`config.mk`:
```
export PLATFORM = asap7
export DESIGN_NAME = motor_atributos_flat
export DESIGN_NICKNAME = d
export VERILOG_FILES = /design/src/rtl/motor_atributos_if.sv /design/src/rtl/motor_atributos.sv /design/src/flat_wrapper.sv
export SDC_FILE = /design/constraint.sdc
export NUM_CORES = 1
export LEC_CHECK = 0
export BUFFER_PORTS_ARGS = -buffer_cell BUFx2_ASAP7_75t_R
export CORE_UTILIZATION = 29
export CORNER = WC
export CTS_CLUSTER_DIAMETER = 10
export CTS_CLUSTER_SIZE = 24
export DETAILED_ROUTE_END_ITERATION = 6
export GPL_ROUTABILITY_DRIVEN = 0
export PLACE_DENSITY = 0.53
export SLEW_MARGIN = 20
export SYNTH_ARGS = -nofsm -noshare
export SYNTH_HDL_FRONTEND = slang
export SYNTH_SLANG_ARGS = --single-unit
```
`constraint.sdc`:
```
# times in ps, capacitances in fF
create_clock -name clk -period 1065 [get_ports clk]
set_input_delay 0 -clock clk [delete_from_list [all_inputs] [get_ports clk]]
set_output_delay 0 -clock clk [all_outputs]
set_load 0.5 [all_outputs]
```
`src/rtl/motor_atributos_if.sv`:
```
// Action/status bundle for motor_atributos.
// The master drives actions and revive; the slave (the engine) returns channel state.
interface motor_atributos_if #(
   parameter int N_ATTR = 3,
   parameter int WIDTH  = 8
);
   localparam int IDX_W = (N_ATTR > 1) ? $clog2(N_ATTR) : 1;

   logic                      acao_valida;
   logic [IDX_W-1:0]          acao_idx;
   logic [WIDTH-1:0]          acao_ganho;
   logic                      reviver;
   logic [N_ATTR*WIDTH-1:0]   atributos;
   logic [N_ATTR-1:0]         alerta;
   logic                      tick;
   logic                      morreu;

   modport master (
      output acao_valida, acao_idx, acao_ganho, reviver,
      input  atributos, alerta, tick, morreu
   );

   modport slave (
      input  acao_valida, acao_idx, acao_ganho, reviver,
      output atributos, alerta, tick, morreu
   );
endinterface

```
`src/rtl/motor_atributos.sv`:
```
// Attribute engine: N channels that decay on a divided tick, gain from actions,
// saturate, and drive a VIVO/MORTO life-cycle FSM.
module motor_atributos #(
   parameter int                  N_ATTR   = 3,
   parameter int                  WIDTH    = 8,
   parameter int                  INIT_VAL = 128,
   parameter int                  TICK_DIV = 50000000,
   parameter logic [8*N_ATTR-1:0] DECAY    = {8'd3, 8'd2, 8'd1},
   parameter int                  LIMIAR   = 32
) (
   input  logic               clk,
   input  logic               rst_n,
   motor_atributos_if.slave   bus
);
   localparam int IDX_W = (N_ATTR > 1) ? $clog2(N_ATTR) : 1;
   localparam int CW    = $clog2(TICK_DIV);
   localparam logic [WIDTH-1:0] INIT_SAT =
      (longint'(INIT_VAL) >= (longint'(1) << WIDTH)) ? {WIDTH{1'b1}} : WIDTH'(INIT_VAL);
   localparam logic INIT_ALERT = (int'(INIT_SAT) < LIMIAR);

   typedef enum logic {VIVO, MORTO} state_t;

   state_t          state_reg;
   logic            morreu_reg;
   logic [CW-1:0]   tick_cnt_reg;
   logic            tick;
   logic [N_ATTR-1:0] zero_vec;
   logic            any_zero;

   assign tick     = (tick_cnt_reg == CW'(TICK_DIV - 1));
   assign any_zero = |zero_vec;

   // Free-running tick divider; keeps counting while dead.
   always_ff @(posedge clk) begin
      if (!rst_n) begin
         tick_cnt_reg <= '0;
      end else if (tick) begin
         tick_cnt_reg <= '0;
      end else begin
         tick_cnt_reg <= tick_cnt_reg + 1'b1;
      end
   end

   always_ff @(posedge clk) begin
      if (!rst_n) begin
         state_reg  <= VIVO;
         morreu_reg <= 1'b0;
      end else begin
         case (state_reg)
            VIVO: begin
               if (any_zero) begin
                  state_reg  <= MORTO;
                  morreu_reg <= 1'b1;
               end
            end
            MORTO: begin
               if (bus.reviver) begin
                  state_reg  <= VIVO;
                  morreu_reg <= 1'b0;
               end
            end
            default: begin
               state_reg  <= VIVO;
               morreu_reg <= 1'b0;
            end
         endcase
      end
   end

   assign bus.tick   = tick;
   assign bus.morreu = morreu_reg;

   generate
      for (genvar gi = 0; gi < N_ATTR; gi++) begin : g_ch
         localparam logic [7:0] D_LAST = DECAY[8*gi +: 8] - 8'd1;

         logic [WIDTH-1:0]        chan_reg, chan_next;
         logic [7:0]              dcnt_reg, dcnt_next;
         logic                    alerta_reg;
         logic [WIDTH-1:0]        gain_sel;
         logic                    dec;
         logic signed [WIDTH+1:0] sum;

         assign zero_vec[gi] = (chan_reg == '0);
         assign gain_sel = (bus.acao_valida && bus.acao_idx == IDX_W'(gi)) ? bus.acao_ganho : '0;

         always_comb begin
            chan_next = chan_reg;
            dcnt_next = dcnt_reg;
            dec       = 1'b0;
            sum       = '0;
            if (state_reg == MORTO) begin
               dcnt_next = '0;
               if (bus.reviver) begin
                  chan_next = INIT_SAT;
               end
            end else if (any_zero) begin
               // Dying edge: discard this cycle's action and decay.
               dcnt_next = '0;
            end else begin
               if (tick) begin
                  if (dcnt_reg == D_LAST) begin
                     dcnt_next = '0;
                     dec       = 1'b1;
                  end else begin
                     dcnt_next = dcnt_reg + 8'd1;
                  end
               end
               sum = $signed({2'b00, chan_reg}) + $signed({2'b00, gain_sel})
                   - $signed({{(WIDTH+1){1'b0}}, dec});
               if (sum < 0) begin
                  chan_next = '0;
               end else if (sum > $signed({2'b00, {WIDTH{1'b1}}})) begin
                  chan_next = {WIDTH{1'b1}};
               end else begin
                  chan_next = sum[WIDTH-1:0];
               end
            end
         end

         always_ff @(posedge clk) begin
            if (!rst_n) begin
               chan_reg   <= INIT_SAT;
               dcnt_reg   <= '0;
               alerta_reg <= INIT_ALERT;
            end else begin
               chan_reg   <= chan_next;
               dcnt_reg   <= dcnt_next;
               alerta_reg <= (int'(chan_next) < LIMIAR);
            end
         end

         assign bus.atributos[WIDTH*gi +: WIDTH] = chan_reg;
         assign bus.alerta[gi] = alerta_reg;
      end
   endgenerate
endmodule
```
`src/flat_wrapper.sv`:
```
// flat-port wrapper written by rule: the top's interface ports become plain ports
module motor_atributos_flat 
#(
   parameter int                  N_ATTR   = 3,
   parameter int                  WIDTH    = 8,
   parameter int                  INIT_VAL = 128,
   parameter int                  TICK_DIV = 50000000,
   parameter logic [8*N_ATTR-1:0] DECAY    = {8'd3, 8'd2, 8'd1},
   parameter int                  LIMIAR   = 32
)
  (clk, rst_n, bus_acao_valida, bus_acao_idx, bus_acao_ganho, bus_reviver, bus_atributos, bus_alerta, bus_tick, bus_morreu);
  motor_atributos_if #(.N_ATTR(N_ATTR), .WIDTH(WIDTH)) bus_i ();
  input  logic clk;
  input  logic rst_n;
  input wire logic [$bits(bus_i.acao_valida)-1:0] bus_acao_valida;
  input wire logic [$bits(bus_i.acao_idx)-1:0] bus_acao_idx;
  input wire logic [$bits(bus_i.acao_ganho)-1:0] bus_acao_ganho;
  input wire logic [$bits(bus_i.reviver)-1:0] bus_reviver;
  output wire logic [$bits(bus_i.atributos)-1:0] bus_atributos;
  output wire logic [$bits(bus_i.alerta)-1:0] bus_alerta;
  output wire logic [$bits(bus_i.tick)-1:0] bus_tick;
  output wire logic [$bits(bus_i.morreu)-1:0] bus_morreu;
  assign bus_i.acao_valida = bus_acao_valida;
  assign bus_i.acao_idx = bus_acao_idx;
  assign bus_i.acao_ganho = bus_acao_ganho;
  assign bus_i.reviver = bus_reviver;
  assign bus_atributos = bus_i.atributos;
  assign bus_alerta = bus_i.alerta;
  assign bus_tick = bus_i.tick;
  assign bus_morreu = bus_i.morreu;
  motor_atributos #(.N_ATTR(N_ATTR), .WIDTH(WIDTH), .INIT_VAL(INIT_VAL), .TICK_DIV(TICK_DIV), .DECAY(DECAY), .LIMIAR(LIMIAR)) u_core (.clk(clk), .rst_n(rst_n), .bus(bus_i));
endmodule
```
==> qor.csv, run 1 <==
metric,value,unit
# rows,62,
RR Startpoint,u_core.tick_cnt_reg[0]$_SDFF_PP0_,
I/O Buffers,42,
"FF+latch count, synth",79,
M2 Use GR,14.03,%
drt first pass iters,4,
DIE HEIGHT,19.03,um
synthesized instance count,692,
max reg flops,26,
worst rel slew slack,28.24,%
CP Data Required Time,1139,ps
"Core Util, Final",32.54,%
Final Hold Fails,0,
"CP delay by family, top",simple AND/OR/NAND/NOR gates,
TritonCTS clock tree,done,
fin crit period,886.4,ps
# diodes,0,
Clock Sinks,79,
CTS root buf,BUFx4,
Arrival @ worst endpoint,960,ps
routing usage on M4,1.661,%
Psw,0.0001605,W
max-slew violation count,0,
Initial Util,29.64,%
clock power share,14.0,%
drt wl/cell,2.079,um
pwr dens,4595,nW/um^2
leak pwr,1104,nW
Worst Hold Class,input pin to flop,
total negative setup slack,0,ps
post-CTS setup buffers,0,
TritonCTS buffer count,9,
"Avg Cell Area, Syn",0.1216,um^2
kind of critical path,flop to flop,
routed vias/inst,7.054,
"Top FF cell, synth",DFFHQNx1,
placed cells,836,
Final nets,747,
Setup Viol. Count Final,0,
sequential cell area,23.04,um^2
hpwl dp,1.374,mm
Flop pwr share,23.9,%
Max Cap Viol,0,
register area share after synthesis,27.38,%
first-pass GRT wire length,2.776,mm
share of post-route cells with drive strength above 1,34.15,%
Mapped Area,84.14,um^2
die area,362.3,um^2
crit path cell chain,OR5x1 -> NOR3x1 -> AND4x1 -> AND2x2 -> AND3x1 -> OR2x2 -> NAND2x1 -> FAx1 -> AOI211x1 -> AO221x1 -> OA21x2 -> AOI211x1 -> OAI21x1 -> AO21x1 -> OA21x2 -> NOR2x1,
total track usage,5.954,%
wire length on M3,863,um
clk_skew,8.033,ps
Clock transition at path regs,40,ps
Multi-input gate area,56.25,um^2
Hold Buf Count CTS,7,
post-CTS sizing,0,
Iteration-0 DRC Markers,195,
Routed Antenna Nets,0,
Logic pwr share,62.1,%
synth warn,1,
Vias,6059,
wl on M2,771,um
Layout area overhead,9.773,%
Post-Layout Cell Count,859,
Yosys cell types,36,
CTS H-Tree Depth,3,
Worst-Margin Slew,229.6,ps
worst-skew pair later-pin latency,97,ps
vias in the first global route,5470,
global route overflow,0,
Crit. End Element,flop,
I/O pin cnt,43,
RSZ-0062 raised after global routing,false,
Crit path buffers/inverters,0,
Worst Path Max Fanout,10,
Pint,0.0002629,W
GRT busiest layer,M2,
r2r setup slk,179,ps
DRC violations left,0,
Core ar.,283.8,um^2
Die X,19.03,um
Max stage delay on crit path,108,ps
Placed Instance Area,89.20,um^2
fill count,1390,
largest net degree at the start of global routing,28,
fraction of registers with async set/reset,0,%
GR Layer Usage M3,12.06,%
final instance area,92.36,um^2
switch share,37.81,%
min-delay src,bus_reviver,
Setup crit start,u_core.tick_cnt_reg[0]$_SDFF_PP0_,
M4 WL,125,um
CP max-delay cell,DFFHQNx1,
outcome,"finished, final reports clean",
Fmax,1128,MHz
post-synthesis net count,709,
Worst setup SP type,flop,
Worst VDD drop,0.9824,mV
CTS max path bufs,2,
Final Cycle Share,83.23,%
final wirelength,1.786,mm
==> stage by stage <==
step	total power, W	setup WS [ps]	hold slack (ps)
after floorplan	0.0003334	219.9	21.12
after detailed placement	0.0003672	186.1	50.54
final	0.0004245	178.6	11.93
after CTS	0.0004269	179.7	10.52
after global routing	0.0004421	144.1	12.58
after global placement	0.0003682	200.1	50.91
==> final timing paths <==
check / end / cells past startpoint
max: u_core.g_ch[2].chan_reg[6]$_SDFF_PN0_ / 16
min: u_core.bus.morreu$_SDFFE_PN0P_ / 6
max reg2reg: u_core.g_ch[2].chan_reg[6]$_SDFF_PN0_ / 16
min reg2reg: u_core.tick_cnt_reg[15]$_SDFF_PP0_ / 2
==> worst reg2reg max path, stage by stage, from the launching register on <==
cell and delay, ps:
DFFHQNx1 108, OR5x1 103, NOR3x1 44, AND4x1 67
AND2x2 66, AND3x1 65, OR2x2 41, NAND2x1 18
FAx1 43, AOI211x1 34, AO221x1 59, OA21x2 32
AOI211x1 33, OAI21x1 56, AO21x1 51, OA21x2 30
NOR2x1 16
==> cell usage in the layout (no fill, tap or decap), drive strengths merged, types with 13 or more instances in the layout <==
master  synthesis  layout
OR3            31      31
OAI21          13      13
XNOR2          57      57
AO21           48      48
OR2            32      32
AND4           28      28
OA21           24      24
AND2           34      34
NOR2           33      33
AND3           60      60
NAND2          48      48
BUF            25      64
AOI21          24      24
DFFHQN         79      79
INV            69      72
==> routing by layer <==
layer	up-vias	share of wire, %
M1	2474	-
M2	3324	43
M3	230	48
M4	31	7.0
M5	0	1.4
M6	0	0
M7	-	0
==> kinds of logic after synthesis <==
family,Yosys count,synth area share [%]
and+or+nand+nor,290,31.54
adders and majority gates,7,1.352
AOI/OAI and AO/OA,154,20.98
xor gates and xnor gates,68,12.98
buffers and inverters,94,5.770
DFF,79,27.38
==> power groups by stage <==
stage	clock, W	sequential, W	combinational, W
3_5_place_dp	0	0.000104	0.000263
4_1_cts	0.0000607	0.000101	0.000265
3_3_place_gp	0	0.000105	0.000264
5_1_grt	0.0000625	0.000102	0.000277
2_1_floorplan	0	0.000101	0.000233
6_report	0.0000595	0.000101	0.000264
==> final cells by class <==
type	instances	area share [%]
inverters	69	3.268
flip-flops and latches	79	24.94
clock inverters	4	0.7103
clock buffers	12	2.163
multi-input cells	519	60.90
repair buffers	52	4.104
well taps	124	3.915
==> Yosys cell counts, types with 2 or more instances <==
| library cell | instances | area [um^2] |
|---|---|---|
| AND2x2 | 34 | 2.974 |
| AND3x1 | 60 | 5.249 |
| AND4x1 | 28 | 2.858 |
| AND5x1 | 9 | 1.050 |
| AO21x1 | 48 | 4.199 |
| AO221x1 | 6 | 0.8748 |
| AO22x1 | 5 | 0.6561 |
| AO31x2 | 2 | 0.4666 |
| AO32x1 | 7 | 0.8165 |
| AOI211x1 | 3 | 0.5249 |
| AOI21x1 | 24 | 2.799 |
| BUFx2 | 24 | 1.750 |
| DFFHQNx1 | 79 | 23.04 |
| FAx1 | 3 | 0.6124 |
| INVx1 | 69 | 3.018 |
| MAJx2 | 4 | 0.5249 |
| NAND2x1 | 48 | 4.199 |
| NAND3x1 | 2 | 0.3208 |
| NOR2x1 | 33 | 2.887 |
| NOR3x1 | 2 | 0.3208 |
| OA211x2 | 11 | 1.283 |
| OA21x2 | 24 | 2.449 |
| OA22x2 | 2 | 0.2916 |
| OA31x2 | 6 | 1.312 |
| OAI21x1 | 13 | 1.516 |
| OR2x2 | 32 | 2.799 |
| OR3x1 | 31 | 2.712 |
| OR4x1 | 8 | 0.8165 |
| OR5x1 | 3 | 0.3499 |
| XNOR2x2 | 56 | 8.981 |
| XOR2x2 | 11 | 1.764 |
No activity file was read; power rests on OpenSTA's default activity.
==> run 2, diff against run 1 <==
--- a/config.mk
+++ b/config.mk
@@ -12,7 +12,7 @@
 export CTS_CLUSTER_SIZE = 24
 export DETAILED_ROUTE_END_ITERATION = 6
 export GPL_ROUTABILITY_DRIVEN = 0
-export PLACE_DENSITY = 0.53
+export PLACE_DENSITY = 0.55
 export SLEW_MARGIN = 20
 export SYNTH_ARGS = -nofsm -noshare
 export SYNTH_HDL_FRONTEND = slang
==> constraint.sdc (replaced) <==
# times in ps, capacitances in fF
create_clock -name clk -period 770 [get_ports clk]
set_input_delay 0 -clock clk [delete_from_list [all_inputs] [get_ports clk]]
set_output_delay 0 -clock clk [all_outputs]
set_load 0.5 [all_outputs]
==> run 2 against run 1 <==
Net effect:
- critical endpoint is now u_core.g_ch[0].alerta_reg$_SDFF_PN0_
- maximum frequency grew 16%
- critical path depth fell by 1
- clock power down 2%
- via count grew 3.1%
- wire length increased by 0.45%
- final area is 3.4% higher
- flip-flop and latch count unchanged
- core utilization up 1.1 points
==> qor.csv, run 2 (synthesis results as in run 1) <==
metric,value,unit,change
outcome,"finished, final reports clean",,
Initial Util,29.64,%,unchanged
Max Cap Viol,0,,unchanged
post-placement setup slack,-7.249,ps,-193.4 ps
Layout area overhead,13.46,%,
first-pass GRT wire length,2.804,mm,+1.0%
Vias,6248,,+3.1%
worst hold endpoint,u_core.tick_cnt_reg[4]$_SDFF_PP0_,,
hpwl dp,1.382,mm,+0.57%
vias in the first global route,5718,,+4.5%
Worst Path Max Fanout,3,,-7
drt wl/cell,1.989,um,-4.3%
Setup WS post-layout,2.664,ps,-175.9 ps
Crit. End Element,flop,,
RSZ-0062 raised after global routing,true,,
Worst-Margin Slew,234.6,ps,+5.000 ps
Reg2Reg Depth,15,,-1
I/O Buffers,42,,unchanged
Clock Sinks,79,,unchanged
Final Hold Fails,0,,unchanged
die area,362.3,um^2,unchanged
min-delay src,rst_n,,
RR Startpoint,u_core.tick_cnt_reg[4]$_SDFF_PP0_,,
"commonest non-fill, non-tap cells in the layout","BUFx2 (95), DFFHQNx1 (79), INVx1 (69)",,
Final Cycle Share,99.65,%,+16 points
Die X,19.03,um,unchanged
pwr dens,5999,nW/um^2,+31%
Clock transition at path regs,34,ps,-6 ps
r2r setup slk,3,ps,-176 ps
Setup Viol. Count Final,0,,unchanged
max-slew violation count,0,,unchanged
global route overflow,0,,unchanged
CTS H-Tree Depth,3,,unchanged
CP Data Required Time,846,ps,-293 ps
kind of critical path,flop to flop,,
"most common cell after layout, fill and taps aside",BUFx2,,
Worst Hold Class,input pin to flop,,
CTS root buf,BUFx4,,
share of post-route cells with drive strength above 1,38.82,%,+4.7 points
clk_skew,8.206,ps,+0.1727 ps
Final nets,792,,+6.0%
Iteration-0 DRC Markers,144,,-26%
Worst VDD drop,2.054,mV,+110%
# diodes,0,,unchanged
routed vias/inst,6.927,,-1.8%
largest net degree at the start of global routing,28,,unchanged
final wirelength,1.794,mm,+0.45%
TritonCTS buffer count,9,,unchanged
Routed Antenna Nets,0,,unchanged
Core ar.,283.8,um^2,unchanged
CTS max path bufs,2,,unchanged
DIE HEIGHT,19.03,um,unchanged
worst-skew pair later-pin latency,96,ps,-2 ps
overall power,0.0005727,W,+35%
worst rel slew slack,26.68,%,-1.6 points
I/O pin cnt,43,,unchanged
Worst setup SP type,flop,,
TritonCTS clock tree,done,,
DRC violations left,0,,unchanged
Worst Hold Depth,4,,-2
# rows,62,,unchanged
total track usage,5.976,%,+0.022 points
Arrival @ worst endpoint,844,ps,-117 ps
fin crit period,767.3,ps,-119.1 ps
Fmax,1303,MHz,+16%
max reg flops,26,,unchanged
drt first pass iters,4,,unchanged
leak pwr,1174,nW,+6.4%
RR Endpoint,u_core.g_ch[0].alerta_reg$_SDFF_PN0_,,
run 2: cell types whose count changed in the layout (fill, tap and decap cells not counted), sizes merged:
cell and change:
BUF +47, CKINVDC -1, INV -3
run 2: stage by stage:
step	instances	hold WS [ps]	setup TNS [ps]	cell area, um^2	utilization [%]
3_5_place_dp	878	48.73	-19.27	92.69	32.65
5_1_grt	902	1.975	-66.93	95.47	33.63
2_1_floorplan	692	21.12	-212.0	84.59	-
4_1_cts	899	3.986	-8.687	94.86	33.42
3_3_place_gp	878	49.12	0	92.69	32.65
6_report	902	5.291	0	95.47	33.63
run 2: per-layer routing:
layer	track usage, %	share of wire (%)	routed length [um]
M2	14.57	46	822
M3	11.83	48	854
M4	1.467	5.1	92
M5	1.116	1.3	24
M6	0	0	0
M7	0	0	0
run 2: how the worst max path moves through the flow:
stage                                       from                                    end  slack, ps
2_1_floorplan  u_core.tick_cnt_reg[0]$_SDFF_PP0_  u_core.g_ch[2].chan_reg[6]$_SDFF_PN0_        -42
3_3_place_gp   u_core.tick_cnt_reg[4]$_SDFF_PP0_   u_core.g_ch[2].alerta_reg$_SDFF_PN0_        0.9
3_5_place_dp   u_core.tick_cnt_reg[4]$_SDFF_PP0_   u_core.g_ch[0].alerta_reg$_SDFF_PN0_         -7
4_1_cts        u_core.tick_cnt_reg[0]$_SDFF_PP0_  u_core.g_ch[2].chan_reg[6]$_SDFF_PN0_         -4
5_1_grt        u_core.tick_cnt_reg[4]$_SDFF_PP0_   u_core.g_ch[0].alerta_reg$_SDFF_PN0_        -15
6_report       u_core.tick_cnt_reg[4]$_SDFF_PP0_   u_core.g_ch[0].alerta_reg$_SDFF_PN0_          3
run 2: cell type report:
| type | count | area [um^2] |
|---|---|---|
| multi-input combinational | 519 | 57.05 |
| timing repair buffer | 97 | 7.246 |
| fill | 1414 | 188.4 |
| inverter | 69 | 3.018 |
| tap | 124 | 3.616 |
| clock buffer | 14 | 1.502 |
| sequential | 79 | 23.04 |
run 2: critical path, cell delays in order, from the launching register on:
cell,delay [ps]
DFFHQNx1,84
OR5x1,96
NOR3x2,27
AND4x2,68
AND3x4,47
XNOR2x2,57
AND3x1,27
INVx1,18
FAx1,38
OA22x2,49
AO22x2,40
OA211x2,53
XNOR2x2,46
AO21x1,27
OA21x2,35
AND3x1,37
run 2: power by group:
part | total (W) | internal, W | switching [W]
logic | 0.000375 | 0.000204 | 0.000170
clock network | 0.0000583 | 0.0000263 | 0.0000319
registers | 0.000139 | 0.000123 | 0.0000159
total | 0.000573 | 0.000353 | 0.000218
run 2: what timing repair did:
action / in CTS / in global routing
hold buffers: 6 / 0
resized for setup: 4 / 7
setup buffers: 1 / 3
pin swaps: 5 / 12
setup endpoints to repair: 4 / 20
hold endpoints to repair: 7 / 0
